This design was run with a modified .lib file in place of the original IHP SG13G2 PDK's. Gate delays, capacitances and power were changed (see the excerpt below), so these are not the results of the original IHP SG13G2. The PDK's .lef, .gds and wire RC files are unchanged.

[src/rtl/dds_sine_gen.sv]
// Direct-digital-synthesis sine generator: phase accumulator, quarter-wave LUT with
// quadrant folding and a two-stage registered output carrying valid and wrap strobes.
module dds_sine_gen #(
  parameter int ACC_W   = 24,
  parameter int PHASE_W = 8,
  parameter int OUT_W   = 8
) (
  input  logic               clk,
  input  logic               rst,
  input  logic               en,
  input  logic               sync_clr,
  input  logic               fcw_load,
  input  logic [ACC_W-1:0]   fcw,
  input  logic [PHASE_W-1:0] phase_off,
  output logic [OUT_W-1:0]   sample_o,
  output logic               valid_o,
  output logic               wrap_o
);

  localparam int AW    = PHASE_W - 2;
  localparam int LUT_N = 2 ** AW;
  localparam logic [OUT_W-1:0] MID = {1'b1, {(OUT_W-1){1'b0}}};
  localparam real PI  = 3.14159265358979323846;
  localparam real AMP = real'(2 ** (OUT_W - 1) - 1);

  // Quarter-wave table sampled at half-step offsets so folding is exactly symmetric.
  logic [OUT_W-2:0] lut [LUT_N];
  for (genvar k = 0; k < LUT_N; k++) begin : g_lut
    localparam real ANG = 2.0 * PI * (real'(k) + 0.5) / real'(2 ** PHASE_W);
    localparam int  VAL = $rtoi(AMP * $sin(ANG) + 0.5);
    assign lut[k] = VAL[OUT_W-2:0];
  end

  logic [ACC_W-1:0]   acc;
  logic [ACC_W-1:0]   fcw_r;
  logic               carry_r;
  logic               s1_neg;
  logic [AW-1:0]      s1_addr;
  logic               s1_valid;
  logic               s1_wrap;

  logic [PHASE_W-1:0] idx;
  logic [1:0]         quad;
  logic [AW-1:0]      addr;
  logic [OUT_W-1:0]   mag;

  always_comb begin
    idx  = acc[ACC_W-1 -: PHASE_W] + phase_off;
    quad = idx[PHASE_W-1 -: 2];
    addr = quad[0] ? ~idx[AW-1:0] : idx[AW-1:0];
  end

  assign mag = {1'b0, lut[s1_addr]};

  always_ff @(posedge clk or posedge rst) begin
    if (rst) begin
      fcw_r <= '0;
    end else if (fcw_load) begin
      fcw_r <= fcw;
    end
  end

  // Only the sign half of the quadrant survives S1; the mirror bit is already folded into addr.
  always_ff @(posedge clk or posedge rst) begin
    if (rst) begin
      acc      <= '0;
      carry_r  <= 1'b0;
      s1_neg   <= 1'b0;
      s1_addr  <= '0;
      s1_valid <= 1'b0;
      s1_wrap  <= 1'b0;
    end else if (sync_clr) begin
      acc      <= '0;
      carry_r  <= 1'b0;
      s1_valid <= 1'b0;
      s1_wrap  <= 1'b0;
    end else if (en) begin
      s1_neg            <= quad[1];
      s1_addr           <= addr;
      s1_valid          <= 1'b1;
      s1_wrap           <= carry_r;
      {carry_r, acc}    <= {1'b0, acc} + {1'b0, fcw_r};
    end else begin
      s1_valid <= 1'b0;
      s1_wrap  <= 1'b0;
    end
  end

  always_ff @(posedge clk or posedge rst) begin
    if (rst) begin
      sample_o <= MID;
      valid_o  <= 1'b0;
      wrap_o   <= 1'b0;
    end else begin
      valid_o <= s1_valid;
      wrap_o  <= s1_wrap;
      if (s1_valid) begin
        sample_o <= s1_neg ? (MID - mag) : (MID + mag);
      end
    end
  end

endmodule

[config.mk]
export PLATFORM = ihp-sg13g2
export DESIGN_NAME = dds_sine_gen
export DESIGN_NICKNAME = d
export VERILOG_FILES = /design/src/rtl/dds_sine_gen.sv
export SDC_FILE = /design/constraint.sdc
export NUM_CORES = 1
export LEC_CHECK = 0
export ABC_CLOCK_PERIOD_IN_PS = 4100
export BUFFER_PORTS_ARGS = -buffer_cell sg13g2_buf_4
export CORE_UTILIZATION = 38
export DETAILED_ROUTE_END_ITERATION = 16
export GPL_TIMING_DRIVEN = 0
export LIB_FILES = /design/modified/sg13g2_stdcell_typ_1p20V_25C.lib
export MAX_ROUTING_LAYER = Metal4
export SLEW_MARGIN = 20
export SYNTH_ARGS = -nofsm -noshare
export SYNTH_HDL_FRONTEND = slang
export SYNTH_SLANG_ARGS = --single-unit
export TNS_END_PERCENT = 1
[constraint.sdc]
create_clock -name clk -period 4.1 [get_ports clk]
set_input_delay 0.205 -clock clk [delete_from_list [all_inputs] [get_ports clk]]
set_output_delay 0.205 -clock clk [all_outputs]
set_load 0.05 [all_outputs]
[ihp-sg13g2_excerpts/config.mk]
# Excerpt of ihp-sg13g2/config.mk
# A value set with ?= is a default, which the design's own settings replace.
export DONT_USE_CELLS += \
sg13g2_lgcp_1 \
sg13g2_sighold \
sg13g2_slgcp_1 \
sg13g2_dfrbp_2
export IO_PLACER_V ?= Metal2
export IO_PLACER_H ?= Metal3
export MIN_ROUTING_LAYER    ?= Metal2
export MAX_ROUTING_LAYER    ?= Metal5
[ihp-sg13g2_excerpts/tech.lef]
# Excerpt of ihp-sg13g2/lef/sg13g2_tech.lef
LAYER Metal1
  TYPE ROUTING ;
  DIRECTION HORIZONTAL ;
  PITCH 0.42 ;
  WIDTH 0.16 ;
END Metal1
LAYER Metal2
  TYPE ROUTING ;
  DIRECTION VERTICAL ;
  PITCH 0.48 ;
  WIDTH 0.20 ;
END Metal2
LAYER Metal3
  TYPE ROUTING ;
  DIRECTION HORIZONTAL ;
  PITCH 0.42 ;
  WIDTH 0.20 ;
END Metal3
LAYER Metal4
  TYPE ROUTING ;
  DIRECTION VERTICAL ;
  PITCH 0.48 ;
  WIDTH 0.20 ;
END Metal4
LAYER Metal5
  TYPE ROUTING ;
  DIRECTION HORIZONTAL ;
  PITCH 0.42 ;
  WIDTH 0.20 ;
END Metal5
# Excerpt of ihp-sg13g2/lef/sg13g2_stdcell.lef
SITE CoreSite
  CLASS CORE ;
  SIZE 0.48 BY 3.78 ;
END CoreSite
[ihp-sg13g2_excerpts/setRC.tcl]
# Excerpt of ihp-sg13g2/setRC.tcl
# kohm/um and pF/um, for estimates until the routed wires are extracted.
set_layer_rc -layer Metal2 -resistance 2.53519E-03 -capacitance 1.69121E-04
set_layer_rc -layer Metal3 -resistance 1.54329E-03 -capacitance 1.82832E-04
set_layer_rc -layer Metal4 -resistance 6.31424E-04 -capacitance 1.66454E-04
set_layer_rc -layer Metal5 -resistance 6.84051E-04 -capacitance 8.57431E-05
set_wire_rc -signal -resistance 2.07259E-03 -capacitance 1.73072E-04
set_wire_rc -clock -resistance 2.48603E-03 -capacitance 1.44812E-04
[ihp-sg13g2_excerpts/modified/cells.lib]
/* modified .lib (not the original values) */
/* Excerpt of the modified library that the flow read. Cells: for some kinds of gate, the type with
   the most instances after synthesis. It also covers part of the worst setup path after layout.
   Some of that path's arcs have their delay table, with only the index points near the path's slews
   and loads. Of an arc's conditions, only those that set its delay on the path are kept. Further
   tables are examples, with their first few index points only. Everything else is left out. */
/* /design/modified/sg13g2_stdcell_typ_1p20V_25C.lib (modified) */
library (sg13g2_stdcell_typ_1p20V_25C) {
  delay_model : table_lookup;
  capacitive_load_unit (1,pf);
  leakage_power_unit : "1pW";
  time_unit : "1ns";
  voltage_unit : "1V";
  nom_voltage : 1.2;
  power_lut_template (POWER_7x7ds1) {
    variable_1 : input_transition_time;
    variable_2 : total_output_net_capacitance;
  }
  lu_table_template (TIMING_DELAY_7x7ds1) {
    variable_1 : input_net_transition;
    variable_2 : total_output_net_capacitance;
  }
  power_lut_template (passive_POWER_7x1ds1) {
    variable_1 : input_transition_time;
  }
  cell (sg13g2_a21oi_1) {
    area : 9.072;
    cell_leakage_power : 72.1205;
    pin (Y) {
      direction : "output";
      function : "!((A1*A2)+B1)";
    }
    pin (A1) {
      direction : "input";
      capacitance : 0.00280295;
    }
    pin (A2) {
      direction : "input";
      capacitance : 0.00283603;
    }
    pin (B1) {
      direction : "input";
      capacitance : 0.00267681;
    }
  }
  cell (sg13g2_a221oi_1) {
    area : 14.5152;
    pin (Y) {
      direction : "output";
      function : "!((A1*A2)+(B1*B2)+C1)";
      timing () {
        related_pin : "A1";
        timing_sense : negative_unate;
        timing_type : combinational;
        when : "(A2 * B1 * !B2 * !C1)";
        cell_rise (TIMING_DELAY_7x7ds1) {
          index_1 ("0.174, 0.3294, 0.6408");
          index_2 ("0.001, 0.0234");
          values ( \
            "0.261631, 0.609673", \
            "0.30937, 0.679299", \
            "0.37071, 0.79632" \
          );
        }
      }
    }
    pin (A1) {
      direction : "input";
      capacitance : 0.00275889;
    }
    pin (A2) {
      direction : "input";
      capacitance : 0.0027923;
    }
    pin (B1) {
      direction : "input";
      capacitance : 0.00271981;
    }
    pin (B2) {
      direction : "input";
      capacitance : 0.00280915;
    }
    pin (C1) {
      direction : "input";
      capacitance : 0.00265599;
    }
  }
  cell (sg13g2_and2_1) {
    area : 9.072;
    cell_leakage_power : 121.097;
    pin (X) {
      direction : "output";
      function : "(A*B)";
      timing () {
        related_pin : "A";
        timing_sense : positive_unate;
        timing_type : combinational;
        cell_rise (TIMING_DELAY_7x7ds1) {
          index_1 ("0.0186, 0.0966");
          index_2 ("0.001, 0.0234, 0.039");
          values ( \
            "0.106076, 0.216131, 0.286056", \
            "0.15758, 0.269192, 0.338995" \
          );
        }
      }
    }
    pin (A) {
      direction : "input";
      capacitance : 0.00249171;
    }
    pin (B) {
      direction : "input";
      capacitance : 0.0024854;
    }
  }
  cell (sg13g2_buf_1) {
    area : 7.2576;
    cell_leakage_power : 94.8726;
    pin (X) {
      direction : "output";
      function : "A";
      timing () {
        related_pin : "A";
        timing_sense : positive_unate;
        timing_type : combinational;
        cell_fall (TIMING_DELAY_7x7ds1) {
          index_1 ("0.0186, 0.0966");
          index_2 ("0.001, 0.0234, 0.039");
          values ( \
            "0.0864252, 0.176941, 0.234149", \
            "0.140189, 0.233103, 0.290419" \
          );
        }
      }
    }
    pin (A) {
      direction : "input";
      capacitance : 0.00199178;
    }
  }
  cell (sg13g2_dfrbpq_1) {
    area : 48.9888;
    cell_leakage_power : 331.835;
    pin (Q) {
      direction : "output";
      function : "IQ";
      timing () {
        related_pin : "CLK";
        timing_sense : non_unate;
        timing_type : rising_edge;
        cell_fall (TIMING_DELAY_7x7ds1) {
          index_1 ("0.0186, 0.0966");
          index_2 ("0.001, 0.0234, 0.039");
          values ( \
            "0.256113, 0.347136, 0.404593", \
            "0.318544, 0.409776, 0.467461" \
          );
        }
      }
    }
    pin (CLK) {
      direction : "input";
      capacitance : 0.00240962;
      internal_power () {
        rise_power (passive_POWER_7x1ds1) {
          index_1 ("0.0186, 0.0966, 0.174");
          values ( \
            "0.0142504, 0.013752, 0.0137861" \
          );
        }
      }
    }
    pin (D) {
      direction : "input";
      capacitance : 0.00123507;
    }
    pin (RESET_B) {
      direction : "input";
      capacitance : 0.00442539;
    }
    ff (IQ,IQN) {
      clear : "RESET_B'";
      clocked_on : "CLK";
      next_state : "D";
    }
  }
  cell (sg13g2_inv_1) {
    area : 5.4432;
    cell_leakage_power : 34.6518;
    pin (Y) {
      direction : "output";
      function : "!(A)";
      timing () {
        related_pin : "A";
        timing_sense : negative_unate;
        timing_type : combinational;
        cell_rise (TIMING_DELAY_7x7ds1) {
          index_1 ("0.0186, 0.0966, 0.174");
          index_2 ("0.001, 0.0234");
          values ( \
            "0.0322866, 0.133288", \
            "0.0625384, 0.199985", \
            "0.0776511, 0.252817" \
          );
        }
      }
    }
    pin (A) {
      direction : "input";
      capacitance : 0.0026954;
    }
  }
  cell (sg13g2_mux2_1) {
    area : 18.144;
    cell_leakage_power : 251.266;
    pin (X) {
      direction : "output";
      function : "(!S*A0)+(S*A1)";
      timing () {
        related_pin : "S";
        timing_sense : negative_unate;
        timing_type : combinational;
        when : "(A0 * !A1)";
        cell_fall (TIMING_DELAY_7x7ds1) {
          index_1 ("0.0966, 0.174");
          index_2 ("0.001, 0.0234");
          values ( \
            "0.256268, 0.354616", \
            "0.287966, 0.386138" \
          );
        }
      }
      internal_power () {
        related_pin : "S";
        rise_power (POWER_7x7ds1) {
          index_1 ("0.0186, 0.0966");
          index_2 ("0.001, 0.0234, 0.039");
          values ( \
            "0.00971214, 0.0101194, 0.0101488", \
            "0.00961441, 0.010001, 0.0100635" \
          );
        }
      }
    }
    pin (A0) {
      direction : "input";
      capacitance : 0.00239127;
    }
    pin (A1) {
      direction : "input";
      capacitance : 0.00248076;
    }
    pin (S) {
      direction : "input";
      capacitance : 0.00434327;
    }
  }
  cell (sg13g2_nand2_1) {
    area : 7.2576;
    cell_leakage_power : 43.8726;
    pin (Y) {
      direction : "output";
      function : "!(A*B)";
    }
    pin (A) {
      direction : "input";
      capacitance : 0.00317452;
    }
    pin (B) {
      direction : "input";
      capacitance : 0.00327593;
    }
  }
  cell (sg13g2_nand4_1) {
    area : 10.8864;
    pin (Y) {
      direction : "output";
      function : "!(A*B*C*D)";
      timing () {
        related_pin : "D";
        timing_sense : negative_unate;
        timing_type : combinational;
        cell_fall (TIMING_DELAY_7x7ds1) {
          index_1 ("0.174, 0.3294");
          index_2 ("0.001, 0.0234");
          values ( \
            "0.201135, 0.498363", \
            "0.242459, 0.562884" \
          );
        }
      }
    }
    pin (A) {
      direction : "input";
      capacitance : 0.00315813;
    }
    pin (B) {
      direction : "input";
      capacitance : 0.00331137;
    }
    pin (C) {
      direction : "input";
      capacitance : 0.00333198;
    }
    pin (D) {
      direction : "input";
      capacitance : 0.00329927;
    }
  }
  cell (sg13g2_nor2_1) {
    area : 7.2576;
    cell_leakage_power : 47.2664;
    pin (Y) {
      direction : "output";
      function : "!(A+B)";
    }
    pin (A) {
      direction : "input";
      capacitance : 0.00243254;
    }
    pin (B) {
      direction : "input";
      capacitance : 0.00233525;
    }
  }
  cell (sg13g2_nor3_1) {
    area : 9.072;
    pin (Y) {
      direction : "output";
      function : "!(A+B+C)";
      timing () {
        related_pin : "B";
        timing_sense : negative_unate;
        timing_type : combinational;
        cell_fall (TIMING_DELAY_7x7ds1) {
          index_1 ("0.174, 0.3294, 0.6408");
          index_2 ("0.001, 0.0234");
          values ( \
            "0.0799523, 0.17775", \
            "0.103572, 0.237282", \
            "0.134445, 0.323994" \
          );
        }
      }
    }
    pin (A) {
      direction : "input";
      capacitance : 0.00240878;
    }
    pin (B) {
      direction : "input";
      capacitance : 0.00241781;
    }
    pin (C) {
      direction : "input";
      capacitance : 0.00231901;
    }
  }
  cell (sg13g2_o21ai_1) {
    area : 9.072;
    cell_leakage_power : 126.64;
    pin (Y) {
      direction : "output";
      function : "!((A1+A2)*B1)";
      timing () {
        related_pin : "A1";
        timing_sense : negative_unate;
        timing_type : combinational;
        cell_rise (TIMING_DELAY_7x7ds1) {
          index_1 ("0.0186, 0.0966, 0.174, 0.3294");
          index_2 ("0.001, 0.0234, 0.039");
          values ( \
            "0.0815466, 0.272825, 0.4038", \
            "0.116325, 0.312359, 0.44368", \
            "0.138938, 0.346193, 0.477995", \
            "0.17102, 0.408116, 0.545451" \
          );
        }
      }
    }
    pin (A1) {
      direction : "input";
      capacitance : 0.00273096;
    }
    pin (A2) {
      direction : "input";
      capacitance : 0.00270589;
    }
    pin (B1) {
      direction : "input";
      capacitance : 0.0025998;
    }
  }
  cell (sg13g2_or2_1) {
    area : 9.072;
    cell_leakage_power : 55.1496;
    pin (X) {
      direction : "output";
      function : "(A+B)";
      timing () {
        related_pin : "A";
        timing_sense : positive_unate;
        timing_type : combinational;
        cell_rise (TIMING_DELAY_7x7ds1) {
          index_1 ("0.0186, 0.0966");
          index_2 ("0.001, 0.0234, 0.039");
          values ( \
            "0.0907504, 0.196969, 0.266896", \
            "0.150584, 0.257645, 0.327658" \
          );
        }
      }
    }
    pin (A) {
      direction : "input";
      capacitance : 0.00219719;
    }
    pin (B) {
      direction : "input";
      capacitance : 0.00204444;
    }
  }
  cell (sg13g2_xnor2_1) {
    area : 14.5152;
    cell_leakage_power : 159.709;
    pin (Y) {
      direction : "output";
      function : "!(A^B)";
      timing () {
        related_pin : "A";
        timing_sense : positive_unate;
        timing_type : combinational;
        when : "B";
        cell_fall (TIMING_DELAY_7x7ds1) {
          index_1 ("0.0186, 0.0966, 0.174, 0.3294");
          index_2 ("0.001, 0.0234, 0.039");
          values ( \
            "0.137402, 0.324143, 0.448198", \
            "0.205997, 0.393129, 0.517472", \
            "0.251236, 0.439291, 0.563498", \
            "0.316209, 0.506359, 0.630741" \
          );
        }
      }
      internal_power () {
        related_pin : "B";
        rise_power (POWER_7x7ds1) {
          index_1 ("0.0186, 0.0966");
          index_2 ("0.001, 0.0234, 0.039");
          values ( \
            "0.0120911, 0.0120408, 0.0117665", \
            "0.0115786, 0.0118182, 0.01176" \
          );
        }
      }
    }
    pin (A) {
      direction : "input";
      capacitance : 0.00573423;
    }
    pin (B) {
      direction : "input";
      capacitance : 0.00519008;
    }
  }
}
(results with the modified .lib)
; Use of the excerpt's cells after synthesis
[synth_cell_usage]
columns = cell, count, area_um2
row1 = nor2_1, 71, 515.3
row2 = dfrbpq_1, 68, 3331.2
row3 = nand2_1, 68, 493.5
row4 = o21ai_1, 46, 417.3
row5 = a21oi_1, 41, 372.0
row6 = buf_1, 39, 283.0
row7 = xnor2_1, 38, 551.6
row8 = mux2_1, 29, 526.2
row9 = inv_1, 27, 147.0
row10 = nor3_1, 11, 99.8
row11 = a221oi_1, 9, 130.6
row12 = and2_1, 7, 63.5
row13 = or2_1, 6, 54.4
row14 = nand4_1, 1, 10.9
row15 = other types (16), 109, 1360.3
row16 = all cells, 570, 8356.6

; Worst setup path after layout, arc by arc
; Extracted parasitics: loads include the wires, and delays are computed at the effective capacitance, not at the whole load.
[layout_path_start]
path_kind = flip-flop to flip-flop
launch_clock_arrival_ns = 0.4903
[layout_arcs]
columns = cell, arc, edges, input_wire_delay_ns, in_slew_ns, load_pF, arc_delay_ns, out_arrival_ns
row1 = dfrbpq_1, CLK to Q, rise to fall, 0.0000, 0.0536, 0.0038, 0.2954, 0.7858
row2 = buf_1, A to X, fall to fall, 0.0000, 0.0364, 0.0263, 0.2002, 0.9860
row3 = xnor2_1, A to Y, fall to fall, 0.0004, 0.1434, 0.0034, 0.2539, 1.2404
row4 = nor4_1, C to Y, fall to rise, 0.0000, 0.1093, 0.0142, 0.3175, 1.5579
row5 = nand4_1, D to Y, rise to fall, 0.0003, 0.3250, 0.0033, 0.2740, 1.8321
row6 = a21oi_1, B1 to Y, fall to rise, 0.0000, 0.1836, 0.0079, 0.2351, 2.0672
row7 = nor3_1, B to Y, rise to fall, 0.0001, 0.1919, 0.0121, 0.1332, 2.2005
row8 = o21ai_1, A1 to Y, fall to rise, 0.0001, 0.1211, 0.0174, 0.2696, 2.4703
row9 = nand2_1, A to Y, rise to fall, 0.0002, 0.2563, 0.0130, 0.2514, 2.7219
row10 = a221oi_1, A1 to Y, fall to rise, 0.0002, 0.1982, 0.0086, 0.3874, 3.1095
row11 = nand2b_1, A_N to Y, rise to rise, 0.0002, 0.2903, 0.0089, 0.2430, 3.3526
row12 = mux2_1, S to X, rise to fall, 0.0001, 0.0987, 0.0063, 0.2805, 3.6332
row13 = xor2_1, B to X, fall to fall, 0.0001, 0.0673, 0.0027, 0.2031, 3.8364
row14 = nor2_1, B to Y, fall to rise, 0.0000, 0.1034, 0.0037, 0.0861, 3.9225
[layout_path_end]
arrival_ns = 3.9225
required_ns = 4.3827
path_slack_ns = 0.4601

(results with the modified .lib)
==> flow_metrics.tcl <==
set metrics [dict create \
    status "complete, but fails checks" \
    violations "max-fanout violations" \
    placed_area_mm2 0.009214 \
    synth-simple-area-share 0.2087 \
    io_buffers 43 \
    layout_min_cycle_time_ns 3.640 \
    tightest_slew_ns 0.7288 \
    placed_cells 645 \
    first_pass_iters 4 \
    viasPerCell 5.923 \
    maxSlewHeadroom 0.7094 \
    drt-initial-drc-count 257 \
    fin_tns_setup_ns 0 \
    root_buffer "buf_8" \
    synth_comb_area_leader "simple AND/OR/NAND/NOR gates" \
    drt-total-wl_um 15990 \
    peakVddDrop_v 0.003322 \
    synth.area.mux_share 0.06297 \
    min_to "fcw_r[21]" \
    grt_pass1_wl_um 26080 \
    drive_above_1_share 0.1003 \
    critPathCaptureType "flip-flop" \
    synth_cell_types 30 \
    hold_path_startpoint "fcw_load" \
    syn_inst 570 \
    antenna_found_initial 0 \
    fp-row-count 38 \
    syn-cell-area_mm2 0.008357 \
    worstReg2RegStart "acc[13]" \
    wl_metal4_um 500 \
    power.leakage_nw 407.8 \
    critPathLaunchType "flip-flop" \
    required_ns 4.38 \
    fp.dieH_um 183.3 \
    tap_cells 0 \
    rsz0062_at_grt "no" \
    cts_max_level 4 \
    final_cells 698 \
    clk_latency_ns 0.49 \
    drc 0 \
    rrSetupSlack_ns 0.46 \
    drv_slew 0 \
    rr_worst_depth 13 \
    cts_num_sinks 68 \
    synthXorXnorAreaFrac 0.1233 \
    die_w_um 183.3 \
    ys_seq_area_frac 0.3986 \
    dpl_worst_slack_ns 0.5380 \
    clk_pin_slew_ns 0.05 \
    cts_tree "built" \
    finalPower_mw 3.882 \
    ys_ff_latch 68 \
    setup_ws_ns 0.4601 \
    fill_cells 1231 \
    coreArea_mm2 0.02124 \
    initial_utilization 0.3935 \
    fanout_violations 1 \
    die_area_mm2 0.03360 \
    wl_per_cell_um 22.91 \
    power_density_mw_per_mm2 372.6 \
    worstPathArrival_ns 3.92 \
    synth_compound_area_frac 0.1408 \
    grt_pass1_vias 4138 \
    vias 4134 \
    critical_path_class "reg -> reg" \
    r2r_end "acc[23]" \
    wirelength_metal2_um 8973 \
    hpwlAfterDp_um 12240 \
    gp_congestion 0.6057 \
    timing.fmax_mhz 274.7 \
    hold_viol 0 \
    grt_usage 0.09314 \
    numCtsBuffers 17 \
    ios 47 \
    cp_max_fo 5 \
    whs_path_depth 2 \
    grt_max_degree 17 \
    min_period_over_period 0.8878 \
    fin_skew_ns 0.006134 \
    nets 725 \
    synth_warnings 1 \
    setup_viol 0 \
    stdcell_area_mm2 0.01042 \
    cap_violations 0 \
    ant_nets 0 \
    wl_metal3_um 6520 \
    synth_area_per_cell_um2 14.66 \
    syn_to_final_growth_pct 24.69 \
    syn-num-nets 607 \
    n_antenna_cell 0 \
    hold_path.class "in -> reg" \
    clk_path_buf_depth 2 \
    ys.flop_type "dfrbpq_1" \
    globalRouteOverflowTotal 0 \
]
synthesized netlist by cell type (all sizes together), types with 6 or more instances:
master | number | area, um^2
nor2 | 72 | 526.2
dfrbpq | 68 | 3331
nand2 | 68 | 493.5
o21ai | 46 | 417.3
buf | 44 | 401.0
a21oi | 42 | 386.5
xnor2 | 38 | 551.6
xor2 | 33 | 479.0
mux2 | 29 | 526.2
inv | 27 | 147.0
a22oi | 14 | 151.9
nand3 | 12 | 108.9
nor3 | 11 | 99.79
nand2b | 10 | 90.72
a221oi | 9 | 130.6
and2 | 8 | 74.39
a21o | 7 | 90.72
nor4 | 7 | 76.20
or2 | 7 | 65.32
nand3b | 6 | 76.20
placed cells by master (no fill, tap or decap), drive strengths merged, types with 5 or more instances in the layout:
cell,instances
buf,136
nor2,72
nand2,68
dfrbpq,68
o21ai,46
a21oi,42
inv,39
xnor2,38
xor2,33
mux2,29
dlygate4sd3,24
a22oi,14
nand3,12
nor3,11
nand2b,10
a221oi,9
and2,8
nor4,7
or2,7
a21o,7
nand3b,6
nor2b,5
how the worst max path moves through the flow:
stage	startpoint	to	slack, ns	cells past startpoint
finish	acc[13]	acc[23]	0.46	13
global route	fcw_r[9]	acc[23]	0.12	13
CTS	acc[13]	acc[23]	0.52	13
detailed placement	fcw_r[9]	acc[23]	0.54	13
global placement	fcw_r[9]	acc[23]	0.56	13
floorplan	acc[17]	s1_addr[0]	1.02	11
state kept, by name, indices dropped and copies added, names as in the netlist:
name / count
acc: 24
fcw_r: 24
sample_o: 8
s1_addr: 6
carry_r: 1
s1_neg: 1
s1_valid: 1
s1_wrap: 1
valid_o: 1
wrap_o: 1
repair_timing:
action	CTS	global route
endpoints found under the hold margin	19	5
gates resized for setup	0	0
setup buffers	0	0
hold buffers	19	5
per-stage QoR:
step           hold slack [ns]  utilization
6_report                0.1488       0.4907
4_1_cts               0.001172       0.4868
3_5_place_dp            0.3186       0.4339
3_3_place_gp            0.3138       0.4229
2_1_floorplan           0.3090            -
5_1_grt                 0.1280       0.4907
area by class of cell:
type / instances / area, um^2 / share of cell area
plain buffers: 44 / 401.0 / 0.03848
multi-input cells: 431 / 4478 / 0.4297
clock inverters: 12 / 65.32 / 0.006269
inverters: 27 / 147.0 / 0.01410
repair buffers: 99 / 1248 / 0.1198
clock buffers: 17 / 749.3 / 0.07191
flip-flops and latches: 68 / 3331 / 0.3197
per-layer routing:
layer | share of wire | GRT usage
Metal5 | 0 | -
Metal4 | 0.031 | 0.001202
Metal3 | 0.41 | 0.09588
Metal2 | 0.56 | 0.1815
where the power goes:
part	internal [mW]	switching [mW]
combinational	0.632	0.543
clock	1.07	0.220
sequential	1.37	0.0460
worst max-delay path, stage by stage (launching register included):
cell and delay (ns):
dfrbpq_1 0.30, buf_1 0.20, xnor2_1 0.25, nor4_1 0.32, nand4_1 0.27, a21oi_1 0.24, nor3_1 0.13, o21ai_1 0.27
nand2_1 0.25, a221oi_1 0.39, nand2b_1 0.24, mux2_1 0.28, xor2_1 0.20, nor2_1 0.09
cell families (layout without fill, tap and decap cells):
kind of cell,count (synthesis),after routing
simple gates,213,213
compound gates,118,118
xor+xnor,71,71
buf+inv,71,199
flops,68,68
mux,29,29
(Power assumes the default switching activity.)
